<file path="src/rtl/nibble_serial_add_ctrl_pkg.sv">
// Shared types and constants for the nibble-serial adder sequencer.
package nibble_serial_add_ctrl_pkg;

  localparam int unsigned NIBBLE_W = 4;

  typedef enum logic [1:0] {
    IDLE = 2'd0,
    RUN  = 2'd1,
    DONE = 2'd2
  } state_e;

endpackage

</file>
<file path="src/rtl/nibble_serial_add_ctrl_if.sv">
// Requester-side handshake and operand/result bus for the nibble-serial adder.
interface nibble_serial_add_ctrl_if #(
  parameter int unsigned WIDTH = 16
);
  logic             start;
  logic [WIDTH-1:0] op_a;
  logic [WIDTH-1:0] op_b;
  logic             busy;
  logic             done;
  logic [WIDTH-1:0] sum;
  logic             carry_out;

  modport master (
    output start, op_a, op_b,
    input  busy, done, sum, carry_out
  );

  modport slave (
    input  start, op_a, op_b,
    output busy, done, sum, carry_out
  );
endinterface

</file>
<file path="src/rtl/nibble_serial_add_ctrl_adder4bit_ci.sv">
// Purely combinational 4-bit adder slice with carry in and carry out.
module adder4bit_ci (
  input  logic [3:0] a_i,
  input  logic [3:0] b_i,
  input  logic       cin_i,
  output logic [3:0] sum_o,
  output logic       cout_o
);
  assign {cout_o, sum_o} = {1'b0, a_i} + {1'b0, b_i} + {4'b0000, cin_i};
endmodule

</file>
<file path="src/rtl/nibble_serial_add_ctrl.sv">
// Adds two WIDTH-bit operands one nibble per clock through a single shared
// 4-bit adder slice, LSB nibble first, with a start/busy/done handshake.
module nibble_serial_add_ctrl
  import nibble_serial_add_ctrl_pkg::*;
#(
  parameter int unsigned WIDTH = 16
) (
  input  logic                     clk,
  input  logic                     reset,
  nibble_serial_add_ctrl_if.slave  bus
);

  localparam int unsigned NIBBLES  = WIDTH / NIBBLE_W;
  localparam int unsigned IDX_W    = (NIBBLES > 1) ? $clog2(NIBBLES) : 1;
  localparam logic [IDX_W-1:0] LAST_IDX = IDX_W'(NIBBLES - 1);

  state_e             state_q, state_d;
  logic [IDX_W-1:0]   idx_q, idx_d;
  logic               carry_q, carry_d;
  logic [WIDTH-1:0]   a_q, a_d;
  logic [WIDTH-1:0]   b_q, b_d;
  logic [WIDTH-1:0]   acc_q, acc_d;
  logic [WIDTH-1:0]   sum_q, sum_d;
  logic               cout_q, cout_d;

  logic [NIBBLE_W-1:0] a_nib, b_nib, slice_sum;
  logic                slice_cout;
  logic [WIDTH-1:0]    acc_new;
  logic                accept;

  always_comb begin
    a_nib   = '0;
    b_nib   = '0;
    acc_new = acc_q;
    for (int unsigned n = 0; n < NIBBLES; n++) begin
      if (idx_q == IDX_W'(n)) begin
        a_nib = a_q[n*NIBBLE_W +: NIBBLE_W];
        b_nib = b_q[n*NIBBLE_W +: NIBBLE_W];
        acc_new[n*NIBBLE_W +: NIBBLE_W] = slice_sum;
      end
    end
  end

  adder4bit_ci u_slice (
    .a_i    (a_nib),
    .b_i    (b_nib),
    .cin_i  (carry_q),
    .sum_o  (slice_sum),
    .cout_o (slice_cout)
  );

  // New operands are taken only from IDLE or the DONE cycle; start during RUN is dropped.
  assign accept = bus.start && ((state_q == IDLE) || (state_q == DONE));

  always_comb begin
    state_d = state_q;
    idx_d   = idx_q;
    carry_d = carry_q;
    a_d     = a_q;
    b_d     = b_q;
    acc_d   = acc_q;
    sum_d   = sum_q;
    cout_d  = cout_q;

    unique case (state_q)
      IDLE: begin
        if (bus.start) state_d = RUN;
      end
      RUN: begin
        acc_d   = acc_new;
        carry_d = slice_cout;
        idx_d   = idx_q + IDX_W'(1);
        if (idx_q == LAST_IDX) begin
          state_d = DONE;
          idx_d   = '0;
          sum_d   = acc_new;
          cout_d  = slice_cout;
        end
      end
      DONE: begin
        state_d = bus.start ? RUN : IDLE;
      end
      default: state_d = IDLE;
    endcase

    if (accept) begin
      a_d     = bus.op_a;
      b_d     = bus.op_b;
      idx_d   = '0;
      carry_d = 1'b0;
    end
  end

  always_ff @(posedge clk) begin
    if (reset) begin
      state_q <= IDLE;
      idx_q   <= '0;
      carry_q <= 1'b0;
      a_q     <= '0;
      b_q     <= '0;
      acc_q   <= '0;
      sum_q   <= '0;
      cout_q  <= 1'b0;
    end else begin
      state_q <= state_d;
      idx_q   <= idx_d;
      carry_q <= carry_d;
      a_q     <= a_d;
      b_q     <= b_d;
      acc_q   <= acc_d;
      sum_q   <= sum_d;
      cout_q  <= cout_d;
    end
  end

  assign bus.busy      = (state_q == RUN);
  assign bus.done      = (state_q == DONE);
  assign bus.sum       = sum_q;
  assign bus.carry_out = cout_q;

endmodule

</file>
<file path="src/flat_wrapper.sv">
// flat-port wrapper written by rule: the top's interface ports become plain ports
module nibble_serial_add_ctrl_flat import nibble_serial_add_ctrl_pkg::*;
#(
  parameter int unsigned WIDTH = 16
)
  (clk, reset, bus_start, bus_op_a, bus_op_b, bus_busy, bus_done, bus_sum, bus_carry_out);
  nibble_serial_add_ctrl_if #(.WIDTH(WIDTH)) bus_i ();
  input  logic clk;
  input  logic reset;
  input wire logic [$bits(bus_i.start)-1:0] bus_start;
  input wire logic [$bits(bus_i.op_a)-1:0] bus_op_a;
  input wire logic [$bits(bus_i.op_b)-1:0] bus_op_b;
  output wire logic [$bits(bus_i.busy)-1:0] bus_busy;
  output wire logic [$bits(bus_i.done)-1:0] bus_done;
  output wire logic [$bits(bus_i.sum)-1:0] bus_sum;
  output wire logic [$bits(bus_i.carry_out)-1:0] bus_carry_out;
  assign bus_i.start = bus_start;
  assign bus_i.op_a = bus_op_a;
  assign bus_i.op_b = bus_op_b;
  assign bus_busy = bus_i.busy;
  assign bus_done = bus_i.done;
  assign bus_sum = bus_i.sum;
  assign bus_carry_out = bus_i.carry_out;
  nibble_serial_add_ctrl #(.WIDTH(WIDTH)) u_core (.clk(clk), .reset(reset), .bus(bus_i));
endmodule
</file>
<file path="config.mk">
export PLATFORM = asap7
export DESIGN_NAME = nibble_serial_add_ctrl_flat
export DESIGN_NICKNAME = d
export VERILOG_FILES = /design/src/rtl/nibble_serial_add_ctrl_pkg.sv /design/src/rtl/nibble_serial_add_ctrl_if.sv /design/src/rtl/nibble_serial_add_ctrl_adder4bit_ci.sv /design/src/rtl/nibble_serial_add_ctrl.sv /design/src/flat_wrapper.sv
export SDC_FILE = /design/constraint.sdc
export NUM_CORES = 1
export LEC_CHECK = 0
export ABC_AREA = 1
export BUFFER_PORTS_ARGS = -buffer_cell BUFx2_ASAP7_75t_R
export CAP_MARGIN = 20
export CORE_ASPECT_RATIO = 2
export CORE_MARGIN = 1.2
export CORE_UTILIZATION = 60
export CORNER = WC
export CTS_CLUSTER_DIAMETER = 15
export DETAILED_ROUTE_END_ITERATION = 12
export GPL_TIMING_DRIVEN = 0
export PLACE_DENSITY = 0.84
export SYNTH_ARGS = -nofsm -noshare
export SYNTH_HDL_FRONTEND = slang
export SYNTH_SLANG_ARGS = --single-unit
</file>
<file path="constraint.sdc">
# times in ps, capacitances in fF
create_clock -name clk -period 1710 [get_ports clk]
set_clock_uncertainty 15 [all_clocks]
set_input_delay 171 -clock clk [delete_from_list [all_inputs] [get_ports clk]]
set_output_delay 171 -clock clk [all_outputs]
set_load 3 [all_outputs]
</file>
<file path="asap7_excerpts/config.mk">
# Some lines of asap7/config.mk
# The design's config.mk overrides what is set with ?=.
export DONT_USE_CELLS          = *x1p*_ASAP7* *xp*_ASAP7*
export DONT_USE_CELLS          += SDF* ICG*
export IO_PLACER_H             ?= M4
export IO_PLACER_V             ?= M5
export PLACE_DENSITY ?= 0.60
export MIN_ROUTING_LAYER       ?= M2
export MIN_CLK_ROUTING_LAYER   ?= M4
export MAX_ROUTING_LAYER       ?= M7
</file>
<file path="asap7_excerpts/tech.lef">
# Some lines of asap7/lef/asap7_tech_1x_201209.lef
LAYER M1
  TYPE ROUTING ;
  DIRECTION VERTICAL ;
  PITCH 0.036 ;
  WIDTH 0.018 ;
END M1
LAYER M2
  TYPE ROUTING ;
  DIRECTION HORIZONTAL ;
  WIDTH 0.018 ;
  PITCH 0.045 0.036 ;
END M2
LAYER M3
  TYPE ROUTING ;
  DIRECTION VERTICAL ;
  PITCH 0.036 ;
  WIDTH 0.018 ;
END M3
LAYER M4
  TYPE ROUTING ;
  DIRECTION HORIZONTAL ;
  PITCH 0.048 ;
  WIDTH 0.024 ;
END M4
LAYER M5
  TYPE ROUTING ;
  DIRECTION VERTICAL ;
  PITCH 0.048 ;
  WIDTH 0.024 ;
END M5
LAYER M6
  TYPE ROUTING ;
  DIRECTION HORIZONTAL ;
  PITCH 0.064 ;
  WIDTH 0.032 ;
END M6
LAYER M7
  TYPE ROUTING ;
  DIRECTION VERTICAL ;
  PITCH 0.064 ;
  WIDTH 0.032 ;
  TYPE ROUTING ;
  DIRECTION VERTICAL ;
END M7
# Some lines of asap7/lef/asap7sc7p5t_28_R_1x_220121a.lef
SITE asap7sc7p5t
  CLASS CORE ;
  SIZE 0.054 BY 0.270 ;
END asap7sc7p5t
</file>
<file path="asap7_excerpts/setRC.tcl">
# Some lines of asap7/setRC.tcl
# kohm/um and fF/um, for estimates until the routed wires are extracted.
set_layer_rc -layer M2 -resistance 4.62311E-02 -capacitance 1.84542E-01
set_layer_rc -layer M3 -resistance 3.63251E-02 -capacitance 1.53955E-01
set_layer_rc -layer M4 -resistance 2.03083E-02 -capacitance 1.89434E-01
set_layer_rc -layer M5 -resistance 1.93005E-02 -capacitance 1.71593E-01
set_layer_rc -layer M6 -resistance 1.18619E-02 -capacitance 1.76146E-01
set_layer_rc -layer M7 -resistance 1.25311E-02 -capacitance 1.47030E-01
set_wire_rc -signal -resistance 3.23151E-02 -capacitance 1.73323E-01
set_wire_rc -clock -resistance 5.13971E-02 -capacitance 1.44549E-01
</file>
<file path="asap7_excerpts/cells.lib">
/* An excerpt, not the whole library; the values are those that the flow read. It holds, for a
   selection of cell families, the type with the most instances after synthesis (run 1). Some cells
   of the worst setup path after layout (run 1) are included. Some of that path's arcs have their
   delay table, in full. The other tables are samples, cut to their first index points. Units and
   nominal conditions, the same in each file, are given once. Other cells, attributes and tables are
   omitted. */
/* asap7/lib/NLDM/asap7sc7p5t_INVBUF_RVT_SS_nldm_220122.lib.gz */
library (asap7sc7p5t_INVBUF_RVT_SS_nldm_211120) {
  delay_model : table_lookup;
  capacitive_load_unit (1,ff);
  leakage_power_unit : "1pW";
  time_unit : "1ps";
  voltage_unit : "1V";
  input_threshold_pct_fall : 50;
  input_threshold_pct_rise : 50;
  nom_temperature : 100;
  nom_voltage : 0.63;
  output_threshold_pct_fall : 50;
  output_threshold_pct_rise : 50;
  slew_lower_threshold_pct_fall : 10;
  slew_lower_threshold_pct_rise : 10;
  slew_upper_threshold_pct_fall : 90;
  slew_upper_threshold_pct_rise : 90;
  operating_conditions (PVT_0P63V_100C) {
    process : 1;
    temperature : 100;
    voltage : 0.63;
  }
  lu_table_template (delay_template_7x7_x1) {
    variable_1 : input_net_transition;
    variable_2 : total_output_net_capacitance;
  }
  cell (BUFx2_ASAP7_75t_R) {
    area : 0.0729;
    leakage_power () {
      value : 1885.9;
    }
    pin (Y) {
      direction : output;
      function : "A";
      timing () {
        related_pin : "A";
        timing_sense : positive_unate;
        timing_type : combinational;
        cell_rise (delay_template_7x7_x1) {
          index_1 ("5, 10, 20, 40, 80, 160, 320");
          index_2 ("1.44, 2.88, 5.76, 11.52, 23.04, 46.08, 92.16");
          values ( \
            "24.4071, 29.7048, 39.3654, 58.0474, 95.0163, 168.819, 316.285", \
            "26.3042, 31.6256, 41.1868, 59.9505, 96.839, 170.67, 318.201", \
            "29.897, 35.1704, 44.8399, 63.53, 100.531, 174.337, 321.807", \
            "36.702, 41.9959, 51.6744, 70.2806, 107.291, 181.112, 328.579", \
            "46.8935, 52.3365, 62.1418, 80.8792, 117.768, 191.583, 339.081", \
            "60.9308, 66.7068, 76.5867, 95.437, 132.318, 205.994, 353.48", \
            "79.8397, 86.3696, 96.8407, 115.442, 152.355, 226.391, 373.977" \
          );
        }
      }
    }
    pin (A) {
      direction : input;
      capacitance : 0.5065;
    }
  }
  cell (INVx1_ASAP7_75t_R) {
    area : 0.04374;
    leakage_power () {
      value : 707.158;
    }
    pin (Y) {
      direction : output;
      function : "!A";
      timing () {
        related_pin : "A";
        timing_sense : negative_unate;
        timing_type : combinational;
        cell_rise (delay_template_7x7_x1) {
          index_1 ("5, 10, 20, 40, 80, 160, 320");
          index_2 ("0.72, 1.44, 2.88, 5.76, 11.52, 23.04, 46.08");
          values ( \
            "9.93603, 14.6233, 23.8787, 42.3144, 79.1168, 152.711, 299.817", \
            "11.7055, 16.4251, 25.6911, 44.1006, 80.8881, 154.471, 301.598", \
            "15.21, 20.0288, 29.3156, 47.7034, 84.4857, 158.116, 305.027", \
            "20.1677, 26.8262, 36.9058, 55.3468, 92.0173, 165.379, 312.396", \
            "26.7299, 36.0015, 49.924, 70.5385, 107.323, 180.453, 327.172", \
            "35.0102, 47.861, 67.3146, 96.2208, 137.845, 211.234, 357.597", \
            "45.5214, 63.2034, 89.6068, 130.32, 188.379, 272.288, 419.513" \
          );
        }
      }
    }
    pin (A) {
      direction : input;
      capacitance : 0.578766;
    }
  }
}
/* asap7/lib/NLDM/asap7sc7p5t_OA_RVT_SS_nldm_211120.lib.gz */
library (asap7sc7p5t_OA_RVT_SS_nldm_211120) {
  power_lut_template (power_template_7x7_x1) {
    variable_1 : input_transition_time;
    variable_2 : total_output_net_capacitance;
  }
  cell (OA21x2_ASAP7_75t_R) {
    area : 0.10206;
    leakage_power () {
      value : 2495.68;
    }
    pin (Y) {
      direction : output;
      function : "(A1 * B) + (A2 * B)";
      internal_power () {
        related_pin : "B";
        when : "(!A1 * A2)";
        rise_power (power_template_7x7_x1) {
          index_1 ("5, 10, 20");
          index_2 ("1.44, 2.88, 5.76");
          values ( \
            "0.137654, 0.143701, 0.149335", \
            "0.135728, 0.141562, 0.147293", \
            "0.132475, 0.137758, 0.143481" \
          );
        }
      }
    }
    pin (A1) {
      direction : input;
      capacitance : 0.513005;
    }
    pin (A2) {
      direction : input;
      capacitance : 0.542924;
    }
    pin (B) {
      direction : input;
      capacitance : 0.531608;
    }
  }
}
/* asap7/lib/NLDM/asap7sc7p5t_SEQ_RVT_SS_nldm_220123.lib */
library (asap7sc7p5t_SEQ_RVT_SS_nldm_220123) {
  power_lut_template (passive_power_template_7x1) {
    variable_1 : input_transition_time;
  }
  cell (DFFHQNx1_ASAP7_75t_R) {
    area : 0.2916;
    leakage_power () {
      value : 3148.24;
    }
    pin (QN) {
      direction : output;
      function : "IQN";
    }
    pin (CLK) {
      direction : input;
      capacitance : 0.446638;
      internal_power () {
        when : "(!D * !QN)";
        fall_power (passive_power_template_7x1) {
          index_1 ("5, 10");
          values ( \
            "0.451302, 0.449199" \
          );
        }
      }
    }
    pin (D) {
      direction : input;
      capacitance : 0.524726;
    }
    ff (IQN,IQNN) {
      clocked_on : "CLK";
      next_state : "!D";
    }
  }
}
</file>
### Cells and area after synthesis (run 1), for the excerpt's cell types

Instances and area:

| library cell | count | area (µm²) |
|---|---|---|
| DFFHQNx1 | 66 | 19.246 |
| OA21x2 | 52 | 5.307 |
| INVx1 | 52 | 2.274 |
| BUFx2 | 49 | 3.572 |
| types not in the excerpt (22) | 165 | 17.642 |
| total | 384 | 48.041 |

### Slew, load and delay along the final worst setup path (run 1)

With extracted wires. A load is pins plus wire; the timer also models wire resistance, so a delay can differ from the table's value at that load.

| launch | value |
|---|---|
| kind | reg-to-reg |
| clock arrival at the launching flip-flop | 90.3 ps |

Arc by arc:

| library cell | arc | edges | wire delay to the input (ps) | slew at the input (ps) | fanout | output load (fF) | cell delay (ps) |
|---|---|---|---|---|---|---|---|
| DFFHQNx1 | CLK to QN | rise to fall | 0.0 | 31.6 | 5 | 7.49 | 127.8 |
| INVx1 | A to Y | fall to rise | 0.6 | 101.4 | 5 | 5.04 | 71.0 |
| NOR2x1 | B to Y | rise to fall | 1.6 | 96.7 | 3 | 2.17 | 44.1 |
| BUFx2 | A to Y | fall to fall | 0.1 | 45.7 | 10 | 9.62 | 63.3 |
| AO22x1 | B1 to Y | fall to fall | 0.7 | 57.9 | 1 | 0.57 | 51.6 |
| AO221x1 | C to Y | fall to fall | 0.0 | 16.7 | 1 | 1.82 | 55.0 |
| FAx1 | CI to CON | fall to rise | 0.2 | 31.6 | 2 | 3.25 | 68.3 |
| OAI21x1 | B to Y | rise to fall | 0.5 | 121.9 | 1 | 0.67 | 32.2 |
| AO21x1 | A1 to Y | fall to fall | 0.1 | 35.1 | 1 | 1.83 | 45.2 |
| FAx1 | CI to SN | fall to fall | 0.2 | 26.6 | 3 | 3.42 | 143.0 |
| INVx1 | A to Y | fall to rise | 0.3 | 164.7 | 2 | 1.23 | 44.4 |
| AO21x1 | A1 to Y | rise to rise | 0.1 | 56.8 | 2 | 1.27 | 39.3 |
| OA211x2 | A1 to Y | rise to rise | 0.1 | 25.7 | 1 | 0.65 | 40.4 |
| BUFx2 | A to Y | rise to rise | 0.1 | 17.6 | 1 | 0.61 | 26.0 |

| end of the path | value |
|---|---|
| arrival | 946.4 ps |
| data required time | 1767.9 ps |
| slack | 821.6 ps |

==> reports/summary.log, run 1 <==
qor: worst_setup_path.r2r_setup_slack 822 ps
qor: yosys.synth_seq_area_share 40.1%
qor: worst_setup_path.rr_startpoint u_core.idx_q[1]
qor: routing.route.m3.wl 505 um
qor: worst_setup_path.cp_max_fo 10
qor: clock_tree.clock-root-buffer BUFx4_ASAP7_75t_R
qor: clock_tree.htreeDepth 3
qor: routing.drt_drc_violations_left 0
qor: power_and_ir_drop.vdd_drop_max 0.328 mV
qor: clock_tree.clkLatencyLatePin 91 ps
qor: worst_setup_path.critPathCaptureType flip-flop
qor: routing.drt-wirelength-per-cell 1.66 um
qor: clock_tree.postCtsResizedCells 0
qor: worst_setup_path.worstRegToRegCells 13
qor: sta.setup-tns-final 0 ps
qor: clock_tree.cts.repair_timing.setup_buffer_count 0
qor: worst_setup_path.cp.required 1768 ps
qor: sta.count_of_endpoints_failing_hold_in_the_final_timing_report 0
qor: sta.maxSlewViolCount 0
qor: worst_setup_path.critical_path.startpoint_type flip-flop
qor: routing.iteration_count_of_the_initial_detailed_routing_pass 2
qor: finish.multi_input_area 22.1 um^2
qor: routing.wl 905 um
qor: routing.drtAntennaViolNets 0
qor: yosys.synth_seq_cells 66
qor: grt.wire_length_of_the_first_global_routing_pass 1.47 mm
qor: worst_setup_path.setup.worst_path.end u_core.acc_q[7]
qor: floorplanning.design.portCount 54
qor: worst_setup_path.startpoint u_core.idx_q[1]
qor: grt.gr-usage-all-layers 8.93%
qor: worst_setup_path.crit_chain INVx1 -> NOR2x1 -> BUFx2 -> AO22x1 -> AO221x1 -> FAx1 -> OAI21x1 -> AO21x1 -> FAx1 -> INVx1 -> AO21x1 -> OA211x2 -> BUFx2
qor: worst_setup_path.critPathMaxStageDelay 143 ps
qor: floorplanning.placement_rows 46
qor: finish.layout_commonest_cell BUFx2_ASAP7_75t_R
qor: yosys.yosysWarnings 1
qor: clock_tree.clock_tree_from_tritoncts done
qor: yosys.area_of_the_mapped_netlist 48.0 um^2
qor: clock_tree.clkSinkCount 66
qor: placed_design.dp.final_hpwl 719 um
qor: clock_tree.cts.clk_slew.worst_paths 32 ps
qor: worst_setup_path.rr_endpoint u_core.acc_q[7]
qor: min_path.worst_hold_path_type flip-flop to flip-flop
qor: finish.antenna_cells 0
qor: routing.avgViaCountPerCell 6.11
qor: floorplanning.die_height 15.1 um
qor: clock_tree.tritoncts.num_buffers 9
qor: yosys.cell_type_contributing_the_most_total_cell_area_after_synthesis DFFHQNx1_ASAP7_75t_R
qor: sta.unrepaired_setup_endpoints_after_global_routing no
qor: clock_tree.cts_buffer_depth 2
qor: power_and_ir_drop.power.leakage 727 nW
qor: power_and_ir_drop.power.sequential.fraction 48.9%
qor: worst_setup_path.timing.critical_path.slowest_stage_cell FAx1_ASAP7_75t_R
qor: worst_setup_path.cpLargestDelayFamily compound AO/OA/AOI/OAI gates
qor: yosys.synth_top_area_share 40.1%
qor: power_and_ir_drop.netSwitchingPower 0.0000222 W
qor: routing.m4_wirelength 60 um
qor: sta.finalSetupViolCount 0
qor: finish.fill_cells 449
qor: power_and_ir_drop.finalPower 0.0000826 W
qor: yosys.syn-mean-instance-area 0.125 um^2
qor: placed_design.buffer_ports.inserted 53
qor: power_and_ir_drop.cellPowerDensity 1470 mW/mm^2
qor: power_and_ir_drop.p_int 0.0000597 W
qor: sta.max_freq 1130 MHz
qor: worst_setup_path.cp.buffers_inverters 4
qor: status.outcome completed
qor: grt.grt_overflow_total 0
qor: sta.slew_headroom 44.6%
qor: yosys.netlist_instances 384
qor: power_and_ir_drop.share_clk_of_total_power 29.9%
qor: finish.ff_latch_area 19.2 um^2
qor: power_and_ir_drop.power.share.combinational 21.3%
qor: yosys.yosysUniqueCellTypes 26
qor: sta.post-route-min-period 888 ps
qor: power_and_ir_drop.switch_share 26.8%
qor: run.drv_cap 0
qor: sta.min_period_over_period 52.0%
qor: yosys.mappedNetlistNets 422
qor: finish.syn2layout_area_growth 17.0%
qor: finish.layout_common_cells BUFx2_ASAP7_75t_R (103), DFFHQNx1_ASAP7_75t_R (66), INVx1_ASAP7_75t_R (52), OA21x2_ASAP7_75t_R (52), OA211x2_ASAP7_75t_R (28)
qor: sta.worst_pin_slew 177 ps
qor: routing.vias 3,325
qor: grt.grt_pass1_vias 3,239
qor: worst_setup_path.crit_cells 13
qor: placed_design.place_congestion 0.501
qor: routing.sum_of_routed_wire_segments_on_m2 303 um
qor: clock_tree.number_of_buffers_inserted_by_hold_repair_at_cts 0
qor: floorplanning.core_region_area 77.8 um^2
qor: worst_setup_path.crit_path_dat 946 ps
qor: floorplanning.die_area 131 um^2
qor: floorplanning.dieWidth 8.73 um
qor: floorplanning.initial_core_util 61.8%
qor: finish.fraction_of_final_layout_cells_sized_beyond_drive_strength_1 48.2%
qor: routing.drtIter0Drc 51
qor: grt.grt_start_max_net_pins 11
qor: worst_setup_path.timing.setup.critical_path_class flip-flop to flip-flop
qor: yosys.netlist_top_cells_area DFFHQNx1_ASAP7_75t_R (40%), OA21x2_ASAP7_75t_R (11%), BUFx2_ASAP7_75t_R (7.4%)
qor: routing.top_signal_layer_used M5
qor: finish.design.final.nets 486
-- cells by family (layout without fill, tap and decap cells) --
family                     Yosys count  count (layout)  share of synthesized area, %
adders and majority gates            3               3                          1.27
buffers and inverters              108             176                          13.9
and+or+nand+nor                     67              67                          13.2
DFF                                 66              66                          40.1
AOI/OAI and AO/OA                  140             140                          31.6
-- routing by layer --
| layer | up-vias | global-route usage [%] |
|---|---|---|
| M1 | 1358 | - |
| M2 | 1790 | 15.5 |
| M3 | 145 | 20.8 |
| M4 | 32 | 2.79 |
| M5 | 0 | 3.75 |
| M6 | 0 | 0 |
| M7 | - | 0 |
-- state kept, by name, summed over array words and instances (netlist names) --
| name | flops |
|---|---|
| u_core.acc_q | 12 |
| u_core.bus.sum | 16 |
| u_core.bus.carry_out | 1 |
| u_core.state_q | 2 |
| u_core.b_q | 16 |
| u_core.idx_q | 2 |
| u_core.carry_q | 1 |
| u_core.a_q | 16 |
-- final cells by class --
| cell class | instances | area share [%] |
|---|---|---|
| Multi-Input combinational cell | 210 | 39.3 |
| Sequential cell | 66 | 34.2 |
| Buffer | 52 | 7.44 |
| Timing Repair Buffer | 53 | 6.87 |
| Tap cell | 92 | 4.77 |
| Inverter | 56 | 4.46 |
| Clock buffer | 14 | 2.75 |
| Clock inverter | 1 | 0.130 |
-- power by group through the flow --
stage          Combinational (W)  Sequential (W)   Clock, W
2_1_floorplan          0.0000147       0.0000415          0
3_3_place_gp           0.0000173       0.0000416          0
3_5_place_dp           0.0000175       0.0000417          0
4_1_cts                0.0000175       0.0000404  0.0000247
5_1_grt                0.0000183       0.0000405  0.0000259
6_report               0.0000176       0.0000404  0.0000247
-- per-stage QoR --
stage	cell area (um^2)	instances	setup WS, ps	utilization (%)	hold slack [ps]
after floorplan	48.0	384	934	-	60.6
after detailed placement	54.6	529	821	70.2	64.6
final	56.2	544	822	72.2	64.8
after global routing	56.2	544	796	72.2	68.3
after global placement	54.6	529	826	70.2	62.9
after CTS	56.2	544	819	72.2	64.9
-- synth_stat cells (all sizes together) --
| cell | instances |
|---|---|
| AO22 | 2 |
| NAND2 | 27 |
| OA211 | 28 |
| AND2 | 6 |
| BUF | 52 |
| AND3 | 4 |
| OR2 | 2 |
| NOR2 | 25 |
| DFFHQN | 66 |
| AO21 | 21 |
| INV | 56 |
| OAI21 | 8 |
| OA21 | 52 |
| FA | 3 |
| AO32 | 2 |
| AOI22 | 2 |
| OR3 | 3 |
| OAI22 | 1 |
| AO221 | 3 |
| AOI21 | 21 |
-- how the worst min path moves through the flow --
stage / startpoint / to / slack, ps / depth (start not counted)
6_report: u_core.bus.carry_out / u_core.bus.carry_out / 65 / 1
5_1_grt: u_core.bus.carry_out / u_core.bus.carry_out / 68 / 1
2_1_floorplan: u_core.bus.carry_out / u_core.bus.carry_out / 61 / 1
3_5_place_dp: u_core.bus.carry_out / u_core.bus.carry_out / 65 / 1
4_1_cts: u_core.bus.carry_out / u_core.bus.carry_out / 65 / 1
3_3_place_gp: u_core.bus.carry_out / u_core.bus.carry_out / 63 / 1
Note: power is estimated with default switching activity, not from simulation.
==> run 2, diff against run 1 <==
- CORE_UTILIZATION: 60 -> 57
- PLACE_DENSITY: 0.84 -> 0.81
- clock period: 1710 -> 890 ps (I/O delays scaled with it)
==> reports/summary.log, run 2 (synthesis gave the netlist of run 1 again) <==
qor: finish.fin_util 69.5% [-2.7 points]
qor: routing.avgViaCountPerCell 6.11 [about the same]
qor: worst_setup_path.crit_path_dat 925 ps [-22 ps]
qor: grt.grt_overflow_total 0 [unchanged]
qor: routing.vias 3,356 [+0.93%]
qor: routing.drtIter0Drc 24 [-53%]
qor: power_and_ir_drop.vdd_drop_max 0.688 mV [+110%]
qor: floorplanning.core_region_area 81.5 um^2 [+4.8%]
qor: placed_design.dp.final_hpwl 731 um [+1.7%]
qor: worst_setup_path.cpLargestDelayFamily adder cells
qor: floorplanning.design.portCount 54 [unchanged]
qor: sta.min_period_over_period 95.7% [+44 points]
qor: sta.fin_ws 38.1 ps [-783 ps]
qor: finish.fill_cells 470 [+4.7%]
qor: clock_tree.clkSinkCount 66 [unchanged]
qor: run.drv_cap 0 [unchanged]
qor: sta.setup-tns-final 0 ps [unchanged]
qor: placed_design.preCtsSetupSlack -0.263 ps [-821 ps]
qor: finish.fraction_of_final_layout_cells_sized_beyond_drive_strength_1 48.6% [+0.34 points]
qor: clock_tree.number_of_buffers_inserted_by_hold_repair_at_cts 0 [unchanged]
qor: finish.ff_latch_area 19.2 um^2 [unchanged]
qor: worst_setup_path.critPathMaxStageDelay 169 ps [+26 ps]
qor: clock_tree.tritoncts.num_buffers 9 [unchanged]
qor: worst_setup_path.critPathCaptureType flip-flop
qor: routing.drtAntennaViolNets 0 [unchanged]
qor: worst_setup_path.rr_startpoint u_core.idx_q[1]
qor: sta.post-route-min-period 852 ps [-36.5 ps]
qor: power_and_ir_drop.power.leakage 735 nW [+1.1%]
qor: routing.m4_wirelength 67 um [+12%]
qor: grt.grt_start_max_net_pins 11 [unchanged]
qor: floorplanning.die_area 137 um^2 [+4.1%]
qor: routing.drt-wirelength-per-cell 1.68 um [+1.3%]
qor: worst_setup_path.crit_chain INVx1 -> NOR2x1 -> BUFx2 -> AO22x1 -> AO221x1 -> FAx1 -> FAx1 -> AND3x1 -> AO21x1 -> OA211x2 -> BUFx2
qor: routing.iteration_count_of_the_initial_detailed_routing_pass 3 [+1]
qor: floorplanning.initial_core_util 58.9% [-2.8 points]
qor: grt.wire_length_of_the_first_global_routing_pass 1.52 mm [+3.4%]
qor: floorplanning.dieWidth 8.89 um [+1.9%]
qor: worst_setup_path.cp.required 963 ps [-805 ps]
qor: finish.final_area 56.7 um^2 [+0.88%]
qor: clock_tree.cts_buffer_depth 2 [unchanged]
qor: worst_setup_path.cp.buffers_inverters 3 [-1]
qor: worst_setup_path.r2r_setup_slack 38 ps [-783 ps]
qor: routing.route.m3.wl 525 um [+4.0%]
qor: min_path.holdPathEnd u_core.b_q[10]
qor: placed_design.place_congestion 0.499 [-0.50%]
qor: finish.fin_cells 549 [+0.92%]
qor: worst_setup_path.timing.critical_path.slowest_stage_cell FAx1_ASAP7_75t_R
qor: sta.maxSlewViolCount 0 [unchanged]
qor: placed_design.buffer_ports.inserted 53 [unchanged]
qor: worst_setup_path.cp_max_fo 10 [unchanged]
qor: clock_tree.clock_tree_from_tritoncts done
qor: finish.antenna_cells 0 [unchanged]
qor: grt.gr-usage-all-layers 8.94% [+0.016 points]
qor: worst_setup_path.rr_endpoint u_core.acc_q[1]
qor: finish.multi_input_area 22.1 um^2 [unchanged]
qor: status.outcome completed
qor: routing.sum_of_routed_wire_segments_on_m2 295 um [-2.6%]
qor: finish.layout_common_cells BUFx2_ASAP7_75t_R (104), DFFHQNx1_ASAP7_75t_R (66), INVx1_ASAP7_75t_R (52), OA21x2_ASAP7_75t_R (52), OA211x2_ASAP7_75t_R (28)
qor: finish.syn2layout_area_growth 18.0%
qor: sta.max_freq 1170 MHz [+4.3%]
qor: min_path.worst_hold_path_type primary input to flip-flop
qor: clock_tree.clkLatencyLatePin 90 ps [about the same]
qor: routing.drt_drc_violations_left 0 [unchanged]
qor: sta.count_of_endpoints_failing_hold_in_the_final_timing_report 0 [unchanged]
qor: floorplanning.die_height 15.4 um [+2.2%]
qor: sta.worst_pin_slew 171 ps [-5.90 ps]
qor: sta.unrepaired_setup_endpoints_after_global_routing no
qor: finish.layout_commonest_cell BUFx2_ASAP7_75t_R
qor: min_path.hold-path-cell-count 3 [+2]
qor: placed_design.placed_cells 531 [+0.38%]
qor: grt.grt_pass1_vias 3,355 [+3.6%]
qor: clock_tree.cts.clk_slew.worst_paths 32 ps [about the same]
qor: clock_tree.clock-root-buffer BUFx4_ASAP7_75t_R
qor: clock_tree.postCtsResizedCells 0 [unchanged]
qor: floorplanning.placement_rows 47 [+2.2%]
qor: clock_tree.htreeDepth 3 [unchanged]
qor: worst_setup_path.timing.setup.critical_path_class flip-flop to flip-flop
qor: sta.finalSetupViolCount 0 [unchanged]
qor: worst_setup_path.critical_path.startpoint_type flip-flop
qor: sta.slew_headroom 46.5% [+1.8 points]
qor: min_path.holdCritStartpoint bus_op_b[10]
qor: worst_setup_path.worstRegToRegCells 11 [-2]
qor: power_and_ir_drop.cellPowerDensity 2880 mW/mm^2 [+96%]
qor: routing.wl 925 um [+2.2%]
qor: placed_design.placedInstanceArea 54.6 um^2 [+0.11%]
qor: finish.design.final.nets 488 [+0.41%]
==> run 2: cell types whose count changed in the layout (fill, tap and decap cells not counted) <==
| cell | previous run | this run |
|---|---|---|
| INVx3_ASAP7_75t_R | 1 | 0 |
| BUFx10_ASAP7_75t_R | 1 | 2 |
| BUFx6f_ASAP7_75t_R | 0 | 1 |
| BUFx3_ASAP7_75t_R | 1 | 2 |
| BUFx2_ASAP7_75t_R | 103 | 104 |
==> run 2: worst max-delay path by stage <==
stage	start	endpoint	depth (start not counted)
2_1_floorplan	u_core.idx_q[1]	u_core.acc_q[7]	13
3_3_place_gp	u_core.idx_q[1]	u_core.acc_q[11]	13
3_5_place_dp	u_core.idx_q[1]	u_core.acc_q[7]	13
4_1_cts	u_core.idx_q[1]	u_core.acc_q[1]	11
5_1_grt	u_core.idx_q[1]	u_core.acc_q[7]	14
6_report	u_core.idx_q[1]	u_core.acc_q[1]	11
==> run 2: final cells by class <==
| class | instances | share of cell area [%] |
|---|---|---|
| multi-input cells | 210 | 39.0 |
| plain buffers | 52 | 7.38 |
| repair buffers | 55 | 7.23 |
| well taps | 94 | 4.83 |
| flip-flops and latches | 66 | 33.9 |
| clock buffers | 16 | 3.21 |
| inverters | 56 | 4.42 |
==> run 2: tightest hold or removal path, stage by stage <==
cell,delay (ps)
BUFx2_ASAP7_75t_R,24
OAI21x1_ASAP7_75t_R,17
AOI21x1_ASAP7_75t_R,12
==> run 2: where the power goes <==
group          internal [W]   total, W  switching, W
Clock             0.0000280  0.0000514     0.0000234
Combinational     0.0000173  0.0000345     0.0000166
Sequential        0.0000745  0.0000774    0.00000269
Total              0.000120   0.000163     0.0000427
==> run 2: per-stage QoR <==
stage          hold slack [ps]  power (W)
5_1_grt                   9.93   0.000168
4_1_cts                   12.5   0.000163
2_1_floorplan             60.6   0.000107
3_3_place_gp              62.9   0.000113
3_5_place_dp              63.6   0.000113
6_report                  14.0   0.000163
==> run 2: metal layers <==
layer,global-route usage [%],vias to the layer above,part of all wire [%]
M3,20.9,150,57
M6,0,0,0
M5,3.27,0,3.9
M7,0,-,0
M2,15.3,1806,32
M4,3.46,37,7.2
M1,-,1363,-
==> run 2: timing repair <==
item / in CTS / in global routing
setup buffers: 2 / 0
setup endpoints to repair: 2 / 0
endpoints found under the hold margin: 0 / 0
==> run 3, diff against run 2 <==
- clock period: 890 -> 820 ps (I/O delays scaled with it)
==> reports/summary.log, run 3 (synthesis gave the netlist of run 1 again) <==
qor: clock_tree.cts.clk_slew.worst_paths 32 ps [about the same]
qor: sta.finalSetupViolCount 0 [unchanged]
qor: finish.fill_cells 468 [-0.43%]
qor: floorplanning.core_region_area 81.5 um^2 [unchanged]
qor: sta.count_of_endpoints_failing_hold_in_the_final_timing_report 0 [unchanged]
qor: clock_tree.tritoncts.num_buffers 9 [unchanged]
qor: worst_setup_path.setup.worst_path.end u_core.acc_q[7]
qor: worst_setup_path.worstRegToRegCells 14 [+3]
qor: routing.top_signal_layer_used M5
qor: worst_setup_path.critical_path.startpoint_type flip-flop
qor: worst_setup_path.crit_chain INVx2 -> NOR2x1 -> BUFx2 -> AO22x1 -> AO221x1 -> FAx1 -> OAI21x1 -> AO21x1 -> FAx1 -> BUFx3 -> INVx1 -> AO21x1 -> OA211x2 -> BUFx2
qor: routing.drtIter0Drc 24 [unchanged]
qor: clock_tree.clkLatencyLatePin 90 ps [about the same]
qor: worst_setup_path.crit_path_dat 813 ps [-112 ps]
qor: grt.gr-usage-all-layers 8.95% [about the same]
qor: worst_setup_path.timing.critical_path.slowest_stage_cell DFFHQNx2_ASAP7_75t_R
qor: routing.wl 928 um [+0.32%]
qor: run.drv_cap 0 [unchanged]
qor: routing.m4_wirelength 67 um [unchanged]
qor: status.outcome completed
qor: sta.min_period_over_period 92.1% [-3.6 points]
qor: worst_setup_path.startpoint u_core.idx_q[1]
qor: clock_tree.htreeDepth 3 [unchanged]
qor: placed_design.buffer_ports.inserted 53 [unchanged]
qor: routing.vias 3,348 [-0.24%]
qor: clock_tree.clkSinkCount 66 [unchanged]
qor: floorplanning.die_area 137 um^2 [unchanged]
qor: clock_tree.clock-root-buffer BUFx4_ASAP7_75t_R
qor: grt.wire_length_of_the_first_global_routing_pass 1.52 mm [about the same]
qor: clock_tree.cts_buffer_depth 2 [unchanged]
qor: worst_setup_path.critPathCaptureType flip-flop
qor: grt.grt_pass1_vias 3,355 [unchanged]
qor: routing.drt_drc_violations_left 0 [unchanged]
qor: worst_setup_path.rr_endpoint u_core.acc_q[7]
qor: routing.avgViaCountPerCell 6.04 [-1.1%]
qor: routing.iteration_count_of_the_initial_detailed_routing_pass 3 [unchanged]
qor: sta.max_freq 1320 MHz [+13%]
qor: routing.sum_of_routed_wire_segments_on_m2 299 um [+1.4%]
qor: worst_setup_path.cp.required 877 ps [-85 ps]
qor: clock_tree.number_of_buffers_inserted_by_hold_repair_at_cts 0 [unchanged]
qor: min_path.hold-path-cell-count 3 [unchanged]
qor: floorplanning.initial_core_util 58.9% [unchanged]
qor: routing.route.m3.wl 526 um [+0.19%]
qor: worst_setup_path.rr_startpoint u_core.idx_q[1]
qor: placed_design.place_congestion 0.499 [unchanged]
qor: finish.antenna_cells 0 [unchanged]
qor: finish.fraction_of_final_layout_cells_sized_beyond_drive_strength_1 49.6% [+0.99 points]
qor: power_and_ir_drop.power.leakage 744 nW [+1.2%]
qor: finish.fin_util 70.0% [+0.50 points]
qor: power_and_ir_drop.vdd_drop_max 0.749 mV [+8.9%]
qor: power_and_ir_drop.finalPower 0.000178 W [+8.9%]
qor: routing.drt-wirelength-per-cell 1.68 um [-0.58%]
qor: power_and_ir_drop.cellPowerDensity 3110 mW/mm^2 [+8.1%]
qor: worst_setup_path.cpLargestDelayFamily compound AO/OA/AOI/OAI gates
qor: sta.worst_pin_slew 149 ps [-22.1 ps]
qor: sta.slew_headroom 53.4% [+6.9 points]
qor: floorplanning.design.portCount 54 [unchanged]
qor: sta.maxSlewViolCount 0 [unchanged]
qor: placed_design.dp.final_hpwl 731 um [unchanged]
qor: floorplanning.dieWidth 8.89 um [unchanged]
qor: floorplanning.placement_rows 47 [unchanged]
qor: worst_setup_path.cp.buffers_inverters 5 [+2]
qor: finish.design.final.nets 493 [+1.0%]
qor: routing.drtAntennaViolNets 0 [unchanged]
qor: worst_setup_path.r2r_setup_slack 64 ps [+26 ps]
qor: sta.post-route-min-period 756 ps [-96.4 ps]
qor: clock_tree.clock_tree_from_tritoncts done
qor: worst_setup_path.timing.setup.critical_path_class flip-flop to flip-flop
qor: worst_setup_path.critPathMaxStageDelay 108 ps [-61 ps]
qor: worst_setup_path.crit_cells 14 [+3]
qor: sta.unrepaired_setup_endpoints_after_global_routing no
qor: finish.syn2layout_area_growth 18.9%
qor: min_path.worst_hold_path_type primary input to flip-flop
qor: grt.grt_start_max_net_pins 11 [unchanged]
qor: worst_setup_path.cp_max_fo 10 [unchanged]
qor: finish.layout_commonest_cell BUFx2_ASAP7_75t_R
qor: sta.worst_hold_slack 7.74 ps [-6.28 ps]
qor: finish.layout_common_cells BUFx2_ASAP7_75t_R (108), DFFHQNx1_ASAP7_75t_R (65), OA21x2_ASAP7_75t_R (52), INVx1_ASAP7_75t_R (51), OA211x2_ASAP7_75t_R (28)
qor: floorplanning.die_height 15.4 um [unchanged]
qor: grt.grt_overflow_total 0 [unchanged]
## run 3: changes by cell type in the layout (fill, tap and decap cells not counted), sizes merged
cell / delta
BUF: +5
## run 3: worst min-delay path: stages
cell and delay (ps):
BUFx2_ASAP7_75t_R 24, OAI21x1_ASAP7_75t_R 17, AOI21x1_ASAP7_75t_R 12
## run 3: metal layers
metal  global-route usage [%]  vias to the layer above
M1                          -                     1373
M2                       15.4                     1802
M3                       20.9                      139
M4                       3.46                       34
M5                       3.27                        0
M6                          0                        0
M7                          0                        -
## run 3: through the flow
stage	std cells	TNS, ps	setup slack [ps]	cell area, um^2
floorplan	384	0	44.4	48.0
global placement	531	-294	-67.9	54.6
detailed placement	531	-326	-70.3	54.6
CTS	550	0	3.91	56.8
global route	554	0	33.5	57.1
finish	554	0	64.5	57.1
## run 3: how the worst min path moves through the flow
stage,startpoint,end,slack (ps)
floorplan,u_core.bus.carry_out,u_core.bus.carry_out,61
global placement,u_core.bus.carry_out,u_core.bus.carry_out,63
detailed placement,u_core.bus.carry_out,u_core.bus.carry_out,64
CTS,bus_op_b[10],u_core.b_q[10],6
global route,bus_op_a[8],u_core.a_q[8],3
finish,bus_op_b[10],u_core.b_q[10],8
## run 3: what timing repair did
action / in CTS / in global routing
setup buffers: 3 / 4
hold endpoints to repair: 0 / 0
pin swaps: 2 / 1
setup endpoints to repair: 9 / 5
cloned: 0 / 0
gates resized for setup: 1 / 1
## run 3: final cells by class
| cell class | instances | area [um^2] | share of cell area, % |
|---|---|---|---|
| sequential | 66 | 19.3 | 33.7 |
| inverter | 56 | 2.52 | 4.42 |
| timing repair buffer | 60 | 4.48 | 7.84 |
| multi-input combinational | 210 | 22.1 | 38.7 |
| clock buffer | 16 | 1.82 | 3.19 |
| tap | 94 | 2.74 | 4.80 |
| buffer | 52 | 4.18 | 7.33 |
## run 3: power breakdown
group          internal [W]  switching (W)
logic             0.0000193      0.0000182
registers         0.0000809     0.00000288
clock network     0.0000304      0.0000253
